[config.mk]
export PLATFORM = asap7
export DESIGN_NAME = stream_accumulator
export DESIGN_NICKNAME = d
export VERILOG_FILES = /design/src/rtl/stream_accumulator.sv
export SDC_FILE = /design/constraint.sdc
export NUM_CORES = 1
export LEC_CHECK = 0
export BUFFER_PORTS_ARGS = -buffer_cell BUFx2_ASAP7_75t_R
export CORE_ASPECT_RATIO = 1.1
export CORE_UTILIZATION = 25
export CORNER = TC
export CTS_BUF_LIST = BUFx4_ASAP7_75t_R BUFx8_ASAP7_75t_R
export CTS_CLUSTER_SIZE = 16
export DETAILED_ROUTE_END_ITERATION = 8
export GPL_ROUTABILITY_DRIVEN = 0
export GPL_TIMING_DRIVEN = 1
export SKIP_LAST_GASP = 1
export SLEW_MARGIN = 30
export SYNTH_ARGS = -nofsm -noshare
export SYNTH_HDL_FRONTEND = slang
export SYNTH_SLANG_ARGS = --single-unit
export TNS_END_PERCENT = 1
[constraint.sdc]
# times in ps, capacitances in fF
create_clock -name clk -period 560 [get_ports clk]
set_input_delay 84 -clock clk [delete_from_list [all_inputs] [get_ports clk]]
set_output_delay 84 -clock clk [all_outputs]
set_load 2 [all_outputs]
[src/rtl/stream_accumulator.sv]
// Framed signed accumulator: sums one operand per cycle and presents one result
// per frame on a valid/ready output. Overflow either clamps or wraps.
module stream_accumulator #(
  parameter int WIDTH     = 8,
  parameter int ACC_WIDTH = 16,
  parameter int CNT_WIDTH = 8,
  parameter bit SATURATE  = 1'b1
) (
  input  logic                 clk,
  input  logic                 rst,
  input  logic                 in_valid,
  output logic                 in_ready,
  input  logic [WIDTH-1:0]     in_data,
  input  logic                 in_last,
  output logic                 out_valid,
  input  logic                 out_ready,
  output logic [ACC_WIDTH-1:0] out_sum,
  output logic                 out_overflow,
  output logic [CNT_WIDTH-1:0] out_count
);

  localparam int SW = ACC_WIDTH + 1;
  localparam logic [ACC_WIDTH-1:0] SMAX = {1'b0, {(ACC_WIDTH-1){1'b1}}};
  localparam logic [ACC_WIDTH-1:0] SMIN = {1'b1, {(ACC_WIDTH-1){1'b0}}};

  typedef enum logic {ACCUM, HOLD} state_t;

  typedef struct packed {
    logic [ACC_WIDTH-1:0] sum;
    logic                 ovf;
    logic [CNT_WIDTH-1:0] cnt;
  } frame_t;

  state_t  state_q, state_d;
  frame_t  acc_q, acc_d, res_q;
  logic [SW-1:0] sum_ext;
  logic          ovf_now;

  // One extra bit of headroom: top two bits disagree only on overflow.
  always_comb begin
    sum_ext = {acc_q.sum[ACC_WIDTH-1], acc_q.sum}
            + {{(SW-WIDTH){in_data[WIDTH-1]}}, in_data};
    ovf_now = sum_ext[SW-1] ^ sum_ext[SW-2];
    acc_d     = acc_q;
    acc_d.sum = sum_ext[ACC_WIDTH-1:0];
    if (ovf_now && SATURATE)
      acc_d.sum = sum_ext[SW-1] ? SMIN : SMAX;
    acc_d.ovf = acc_q.ovf | ovf_now;
    acc_d.cnt = (&acc_q.cnt) ? acc_q.cnt : acc_q.cnt + CNT_WIDTH'(1);
  end

  always_comb begin
    state_d   = state_q;
    in_ready  = 1'b0;
    out_valid = 1'b0;
    case (state_q)
      ACCUM: begin
        in_ready = 1'b1;
        if (in_valid && in_last) state_d = HOLD;
      end
      HOLD: begin
        out_valid = 1'b1;
        if (out_ready) state_d = ACCUM;
      end
      default: state_d = ACCUM;
    endcase
  end

  always_ff @(posedge clk) begin
    if (rst) state_q <= ACCUM;
    else     state_q <= state_d;
  end

  // Result registers keep the last frame after the handshake; only out_valid drops.
  always_ff @(posedge clk) begin
    if (rst) begin
      acc_q <= '0;
      res_q <= '0;
    end else if (in_valid && in_ready) begin
      acc_q <= acc_d;
      if (in_last) res_q <= acc_d;
    end else if (out_valid && out_ready) begin
      acc_q <= '0;
    end
  end

  assign out_sum      = res_q.sum;
  assign out_overflow = res_q.ovf;
  assign out_count    = res_q.cnt;

endmodule

==> summary.md, run 1 <==
| Metric | Value |
|---|---|
| Status | finished, final reports clean |
| Vias in the first global route | 3206 |
| Layout area overhead | 15.0% |
| Core ar. | 189 um2 |
| Final hold slack | 53.7 ps |
| F_max | 1860 MHz |
| IO Pins | 40 |
| WL per Instance | 1.73 um |
| Setup CP Type | register to register |
| Starting Density | 25.4% |
| Register area share after synthesis | 31.0% |
| Setup Buffers After CTS | 0 |
| Setup tns final | 0 ps |
| Most frequent cells in the layout | INVx1, DFFHQNx1, BUFx2 |
| Slew Limit Fails | 0 |
| Clk sinks | 51 |
| Final hold vios | 0 |
| Largest net degree at the start of global routing | 23 |
| Cell taking the most area after synthesis | DFFHQNx1 |
| Clock transition at path regs | 30 ps |
| Critical Path AT | 587 ps |
| Reg area | 14.9 um2 |
| DRT iter0 DRCs | 76 |
| Root Driver | BUFx4 |
| Number of nets in the layout | 446 |
| Avg Cell Area, Syn | 0.125 um2 |
| Skew-Pair Late Insertion Delay | 61 ps |
| Worst-case clock buffer depth | 2 |
| Max-cap violations | 0 |
| Cell variety after synth | 43 |
| Inserted Clock Buffers | 5 |
| Drt pass-1 iters | 2 |
| Critical Path Source Type | register |
| Crit end category | register |
| Syn Inst Count | 384 |
| Syn_nets | 399 |
| Die width | 15.2 um |
| Final setup skew | 5.20 ps |
| CTS tree | built |
| Routed Antenna Nets | 0 |
| Endpoints failing setup | 0 |
| Post-CTS Hold Fix Bufs | 0 |
| # H-tree levels | 2 |
| Filler Cell Count | 887 |
| Synth Register Bits | 51 |
| N_diodes | 0 |
| VDD IR max | 1.81 mV |
| Fin cells | 538 |
| Vias per cell | 6.20 |
| DP HPWL | 708 um |
| Unrepaired setup endpoints after global routing | false |
| Overall Global Routing Usage | 4.69% |
| Area contributors post-synth | DFFHQNx1, NAND2x1, OA211x2 |
| Worst setup margin | 21.0 ps |
| Die area | 251 um2 |
| Min-delay worst type | primary input to register |
| DP Worst Slack | -1.80 ps |
| Syn. warnings | 1 |
| Via count | 3336 |
| Row count | 53 |
| Final WL | 931 um |
| Grt total ovfl | 0 |
| Rel. slew slack | 37.1% |
| Post-CTS sizing | 0 |
| Static leakage power | 47.2 nW |
| Commonest non-fill, non-tap cell in the layout | INVx1 |
| Final critical-path required period | 539 ps |
| Layout cell share with drive strength beyond 1 | 44.7% |
| DP Cell Count | 528 |
| Overall Power | 0.470 mW |
| CP required | 608 ps |
| I/O Buffers | 39 |
| Slew @ Worst Pin | 201 ps |
| Mapped cell area | 48.0 um2 |
| Critical-path maximum fanout | 9 |
| Tcrit/Tclk final | 96.3% |
| Post-synth top area share | 31.0% |
| Die Y | 16.5 um |
| DRC | 0 |
| Area of the multi-input gates | 28.9 um2 |
| First-pass GRT wire length | 1530 um |
| Power Density | 8520 nW/um2 |
[report_power, final]
group | internal [mW] | switching (mW)
registers | 0.136 | 0.0200
clock network | 0.0243 | 0.0376
logic | 0.130 | 0.122
[sequential cells by signal, summed over array words and instances (netlist names)]
register      cells
out_sum          16
out_count         8
state_q           1
acc_q            25
out_overflow      1
[final cells by class]
class                      count  area share (%)
multi-input combinational    256            52.5
timing repair buffer          62            9.01
tap                          106            5.60
clock inverter                 2           0.344
sequential                    51            27.0
clock buffer                   6            1.24
inverter                      55            4.39
[final timing paths]
kind / from / end / slack, ps / cells after the start
hold / removal: out_ready / state_q / 54 / 3
setup reg to reg: acc_q[15] / out_sum[2] / 21 / 13
hold reg to reg: out_count[7] / out_count[7] / 59 / 1
setup / recovery: acc_q[15] / out_sum[2] / 21 / 13
[routing by layer]
layer | global-route usage [%] | wire length, um
M3 | 9.43 | 453
M7 | 0 | 0
M6 | 0 | 0
M4 | 1.44 | 63
M2 | 10.9 | 396
M5 | 0.960 | 19
[logic make-up (layout without fill, tap and decap cells)]
| kind of cell | Yosys count | in the layout | share of synthesized area, % |
|---|---|---|---|
| XOR/XNOR | 26 | 26 | 8.85 |
| buffers and inverters | 77 | 125 | 8.63 |
| AO/OA/AOI/OAI | 105 | 105 | 26.0 |
| AND/OR/NAND/NOR | 110 | 110 | 21.1 |
| adder cells (fa/ha/maj) | 15 | 15 | 4.41 |
| flip-flops | 51 | 51 | 31.0 |
[synthesized netlist by cell type (all sizes together)]
| master | count |
|---|---|
| AO32 | 1 |
| AO22 | 1 |
| OA21 | 24 |
| OAI21 | 8 |
| AND4 | 4 |
| OA31 | 1 |
| NAND2 | 28 |
| AO211 | 1 |
| AND3 | 7 |
| MAJ | 13 |
| AOI22 | 1 |
| OA222 | 1 |
| AOI221 | 1 |
| AND2 | 21 |
| NOR2 | 15 |
| NOR3 | 1 |
| DFFHQN | 51 |
| AO221 | 1 |
| AOI21 | 4 |
| XOR2 | 7 |
| OAI22 | 12 |
| BUF | 22 |
| FA | 2 |
| OA211 | 21 |
| AND5 | 1 |
| OR4 | 2 |
| OR2 | 14 |
| OA22 | 1 |
| XNOR2 | 19 |
| AOI211 | 5 |
| INV | 55 |
| OR3 | 17 |
| AO21 | 21 |
| AO222 | 1 |
[metrics by stage]
| stage | cell area [um2] | util (%) |
|---|---|---|
| finish | 55.2 | 29.3 |
| detailed placement | 54.0 | 28.6 |
| CTS | 54.9 | 29.1 |
| global route | 55.2 | 29.3 |
| global placement | 54.0 | 28.6 |
| floorplan | 48.0 | - |
[critical path: stages (launching register included)]
cell and delay (ps):
DFFHQNx1 78, XNOR2x1 32, AND2x2 25, AO32x1 31
AO21x2 28, OA21x2 20, OA21x2 24, OA21x2 23
AO21x1 26, FAx1 99, BUFx3 55, MAJx2 41
NAND2x1 11, OA211x2 29
Power figures use the tool's default switching activity.
==> inputs of run 2 (changes only) <==
Settings changed: PLACE_DENSITY set to 0.49.
==> run 2 against run 1 <==
- setup slack gained 0.44 ps
- clock skew shrank 0.90 ps
- register-to-register slack is essentially flat
- clock power shrank 9.9%
- cell count grew 0.56%
- wire length grew 4.5%
- die area is the same
- design area grew 0.24%
- global-route usage grew 0.22 points
- worst hold slack lost 1.9 ps
- critical path depth is the same
- count of clock-buffer cells in the layout shrank 1
- critical endpoint is now acc_q[20]
- highest routed layer unchanged
==> summary.md, run 2 (synthesis results as in run 1) <==
| Metric | Value |
|---|---|
| CP required | 607 ps (about the same) |
| Routed Antenna Nets | 0 (unchanged) |
| Drt pass-1 iters | 4 (+2) |
| Power Density | 8450 nW/um2 (-0.87%) |
| Worst Hold Depth | 3 (unchanged) |
| Inserted Clock Buffers | 5 (unchanged) |
| Via count | 3307 (-0.87%) |
| Filler Cell Count | 878 (-1.0%) |
| Post-CTS Hold Fix Bufs | 0 (unchanged) |
| Clock transition at path regs | 30 ps (about the same) |
| FF-to-FF Start | acc_q[14] |
| Slew Limit Fails | 0 (unchanged) |
| Post-CTS sizing | 0 (unchanged) |
| Worst-case reg-to-reg path depth | 13 (unchanged) |
| IO Pins | 40 (unchanged) |
| Final hold vios | 0 (unchanged) |
| Rel. slew slack | 36.0% (-1.1 points) |
| N_diodes | 0 (unchanged) |
| I/O Buffers | 39 (unchanged) |
| Grt total ovfl | 0 (unchanged) |
| Critical-path maximum fanout | 9 (unchanged) |
| Final WL | 973 um (+4.5%) |
| WL per Instance | 1.80 um (+3.9%) |
| Number of nets in the layout | 449 (+0.67%) |
| Layout cell share with drive strength beyond 1 | 45.1% (+0.38 points) |
| # H-tree levels | 2 (unchanged) |
| Setup Buffers After CTS | 0 (unchanged) |
| Skew-Pair Late Insertion Delay | 60 ps (about the same) |
| Most frequent cells in the layout | INVx1, DFFHQNx1, BUFx2 |
| Area of the multi-input gates | 28.9 um2 (unchanged) |
| Critical Path Source Type | register |
| RR Endpoint | acc_q[20] |
| Tcrit/Tclk final | 96.2% (about the same) |
| Static leakage power | 47.4 nW (+0.40%) |
| DRT iter0 DRCs | 87 (+14%) |
| Clk sinks | 51 (unchanged) |
| DP HPWL | 747 um (+5.5%) |
| Status | finished, final reports clean |
| F_max | 1860 MHz (about the same) |
| Die width | 15.2 um (unchanged) |
| Slew @ Worst Pin | 205 ps (+3.42 ps) |
| Unrepaired setup endpoints after global routing | false |
| Die Y | 16.5 um (unchanged) |
| Max FFs per register | 25 (unchanged) |
| Worst hold path endpoint | state_q |
| Die area | 251 um2 (unchanged) |
| Setup CP Type | register to register |
| Setup tns final | 0 ps (unchanged) |
| Vias per cell | 6.11 (-1.4%) |
| Starting Density | 25.4% (unchanged) |
| Core ar. | 189 um2 (unchanged) |
| Critical Path AT | 585 ps (about the same) |
| CTS tree | built |
| Vias in the first global route | 3269 (+2.0%) |
| Final setup skew | 4.30 ps (-0.903 ps) |
| Root Driver | BUFx4 |
| Largest net degree at the start of global routing | 33 (+43%) |
| Commonest non-fill, non-tap cell in the layout | INVx1 |
| Reg area | 14.9 um2 (unchanged) |
| Endpoints failing setup | 0 (unchanged) |
| Layout area overhead | 15.3% |
| Overall Power | 0.467 mW (-0.63%) |
| Largest reg by FF count | acc_q |
| Crit end category | register |
| Hold_sp | out_ready |
| Final hold slack | 51.8 ps (-1.88 ps) |
| Flop-to-flop setup slack | 21 ps (about the same) |
| Min-delay worst type | primary input to register |
| Final critical-path required period | 539 ps (-0.439 ps) |
| First-pass GRT wire length | 1570 um (+2.4%) |
| Row count | 53 (unchanged) |
| Max-cap violations | 0 (unchanged) |
| DRC | 0 (unchanged) |
| Overall Global Routing Usage | 4.91% (+0.22 points) |
| Worst-case clock buffer depth | 2 (unchanged) |
| VDD IR max | 1.48 mV (-18%) |
-- run 2: cell count changes in the layout (fill, tap and decap cells not counted) --
cell,change
BUFx3,+3
INVx6,-1
BUFx8,-1
INVx3,+1
INVx4,+1
-- run 2: power by group --
group / switching (mW) / total [mW] / internal, mW
Sequential: 0.0178 / 0.154 / 0.136
Clock: 0.0371 / 0.0558 / 0.0187
Combinational: 0.126 / 0.258 / 0.132
Total: 0.181 / 0.467 / 0.287
-- run 2: how the worst max path moves through the flow --
stage / start / to / slack [ps] / cells after the start
6_report: acc_q[14] / acc_q[20] / 21 / 13
5_1_grt: acc_q[14] / acc_q[20] / 0.9 / 13
4_1_cts: acc_q[14] / acc_q[20] / 19 / 13
3_5_place_dp: in_data[4] / acc_q[20] / -7 / 14
3_3_place_gp: in_data[4] / out_sum[7] / -1 / 14
2_1_floorplan: in_data[5] / out_sum[2] / 57 / 14
-- run 2: routing by layer --
| metal | vias up | wire, um | GRT usage [%] |
|---|---|---|---|
| M1 | 1374 | - | - |
| M2 | 1789 | 415 | 11.0 |
| M3 | 119 | 473 | 10.0 |
| M4 | 25 | 60 | 1.59 |
| M5 | 0 | 23 | 1.18 |
| M6 | 0 | 0 | 0 |
| M7 | - | 0 | 0 |
-- run 2: cell type report --
| cell class | count | area share, % |
|---|---|---|
| clock inverter | 3 | 0.422 |
| clock buffer | 5 | 0.923 |
| multi-input combinational | 256 | 52.3 |
| timing repair buffer | 65 | 9.46 |
| sequential | 51 | 26.9 |
| tap | 106 | 5.59 |
| inverter | 55 | 4.38 |
-- run 2: critical path, stage by stage, from the launching register on --
cell,delay (ps)
DFFHQNx1,72
INVx1,25
AO22x1,32
AO32x1,34
AO21x2,28
OA21x2,20
OA21x2,24
OA21x2,23
AO21x1,26
FAx1,99
BUFx3,55
MAJx2,39
OR3x1,32
AOI21x1,13
-- run 2: through the flow --
stage	worst slack (ps)	utilization, %	cells	instance area [um2]
CTS	19.4	29.3	541	55.3
floorplan	57.3	-	384	48.0
detailed placement	-6.69	28.9	533	54.6
global placement	-1.27	28.8	531	54.3
global route	0.944	29.3	541	55.3
finish	21.4	29.3	541	55.3
==> inputs of run 3 (changes only) <==
Settings changed: CORE_ASPECT_RATIO 1.1 to not set, CTS_CLUSTER_DIAMETER set to 5.
==> run 3 against run 2 <==
- die area is essentially flat
- largest power group unchanged
- sequential share of layout area is 0.72 points higher
- cell count shrank 4.3%
- clock skew shrank 0.12 ps
- largest cell class unchanged
- power decreased by 0.49%
- critical path depth increased by 1
- flip-flop and latch count unchanged
- design area fell by 2.6%
- count of clock-buffer cells in the layout increased by 3
- non-clock buffer count down 17
- first-iteration DRC count shrank 34%
- critical endpoint is now acc_q[19]
- utilization is 0.36 points lower
==> summary.md, run 3 (synthesis results as in run 1) <==
| Metric | Value |
|---|---|
| Status | finished, final reports clean |
| F_max | 2010 MHz (+8.4%) |
| Setup Buffers After CTS | 0 (unchanged) |
| Endpoints failing setup | 0 (unchanged) |
| Final critical-path required period | 497 ps (-41.9 ps) |
| First-pass GRT wire length | 1500 um (-4.1%) |
| Die Y | 15.8 um (-4.1%) |
| Overall Power | 0.465 mW (-0.49%) |
| Drt pass-1 iters | 2 (-2) |
| Tcrit/Tclk final | 88.7% (-7.5 points) |
| Die area | 251 um2 (about the same) |
| Most frequent cells in the layout | INVx1, DFFHQNx1, BUFx2 |
| Commonest non-fill, non-tap cell in the layout | INVx1 |
| Fin area | 53.9 um2 (-2.6%) |
| DP Cell Count | 508 (-4.7%) |
| Final hold vios | 0 (unchanged) |
| Inserted Clock Buffers | 5 (unchanged) |
| Crit end category | register |
| Slew @ Worst Pin | 204 ps (-0.169 ps) |
| IO Pins | 40 (unchanged) |
| Max FFs per register | 25 (unchanged) |
| CTS tree | built |
| DP Worst Slack | 31.6 ps (+38.3 ps) |
| Worst-case clock buffer depth | 2 (unchanged) |
| DRT iter0 DRCs | 57 (-34%) |
| Placed Area | 52.6 um2 (-3.6%) |
| Setup CP Type | register to register |
| WL per Instance | 1.84 um (+2.1%) |
| Number of nets in the layout | 432 (-3.8%) |
| Via count | 3312 (+0.15%) |
| Layout area overhead | 12.3% |
| Final setup skew | 4.18 ps (-0.124 ps) |
| Largest net degree at the start of global routing | 23 (-30%) |
| Vias per cell | 6.39 (+4.6%) |
| Row count | 50 (-5.7%) |
| Routed Antenna Nets | 0 (unchanged) |
| Worst setup margin | 63.3 ps (+41.9 ps) |
| # H-tree levels | 2 (unchanged) |
| Clock transition at path regs | 29 ps (about the same) |
| Grt total ovfl | 0 (unchanged) |
| Unrepaired setup endpoints after global routing | false |
| Starting Density | 25.8% (+0.36 points) |
| Clk sinks | 51 (unchanged) |
| Final WL | 951 um (-2.3%) |
| Overall Global Routing Usage | 4.65% (-0.25 points) |
| VDD IR max | 1.97 mV (+33%) |
| Largest reg by FF count | acc_q |
| CP required | 610 ps (+3 ps) |
| Critical-path maximum fanout | 6 (-3) |
| Fin cells | 518 (-4.3%) |
| Root Driver | BUFx4 |
| Power Density | 8630 nW/um2 (+2.2%) |
| Core ar. | 186 um2 (-1.4%) |
| Util after Layout | 29.0% (-0.36 points) |
| Min-delay worst type | primary input to register |
| Max-cap violations | 0 (unchanged) |
| Critical Path AT | 547 ps (-38 ps) |
| DP HPWL | 703 um (-5.9%) |
| Die width | 15.8 um (+4.2%) |
| Final hold slack | 55.6 ps (+3.83 ps) |
| Skew-Pair Late Insertion Delay | 59 ps (about the same) |
| Layout cell share with drive strength beyond 1 | 42.8% (-2.2 points) |
| Rel. slew slack | 36.1% (+0.053 points) |
| Setup tns final | 0 ps (unchanged) |
| Post-CTS sizing | 0 (unchanged) |
| DRC | 0 (unchanged) |
| I/O Buffers | 39 (unchanged) |
| Post-CTS Hold Fix Bufs | 0 (unchanged) |
| Critical Path Source Type | register |
| Vias in the first global route | 3107 (-5.0%) |
| N_diodes | 0 (unchanged) |
| Slew Limit Fails | 0 (unchanged) |
| Static leakage power | 45.4 nW (-4.0%) |
[run 3: critical path, cell delays in order (launching register included)]
cell and delay, ps:
DFFHQNx1 77, XNOR2x2 50, AND2x2 23, AND4x1 23, AO21x2 29, OA21x2 22
OA21x2 25, OA21x2 23, AO21x1 25, FAx1 52, BUFx3 35, OR2x2 30
OR2x2 31, NOR2x1 19, OR3x1 21
[run 3: path summary, 6_finish.rpt]
path / from / to / slack (ps) / depth (start not counted)
setup reg to reg: acc_q[13] / acc_q[19] / 63 / 14
hold / removal: out_ready / state_q / 56 / 3
setup / recovery: acc_q[13] / acc_q[19] / 63 / 14
hold reg to reg: out_count[7] / out_count[7] / 59 / 1
[run 3: where the power goes]
group	total [mW]	switching, mW	internal, mW
sequential	0.158	0.0219	0.136
combinational	0.241	0.119	0.123
clock	0.0655	0.0342	0.0313
[run 3: final cells by class]
type	count	area (um2)
flip-flops and latches	51	14.9
well taps	100	2.92
clock buffers	8	0.962
multi-input cells	256	28.9
inverters	55	2.42
fillers	891	132
repair buffers	48	3.75
[run 3: layer usage]
layer  up-vias  wire, um  track usage [%]
M7           -         0                0
M6           0         0                0
M5           0        29             1.09
M4          25        65             1.54
M3         130       429             8.99
M2        1814       426             11.0
M1        1343         -                -
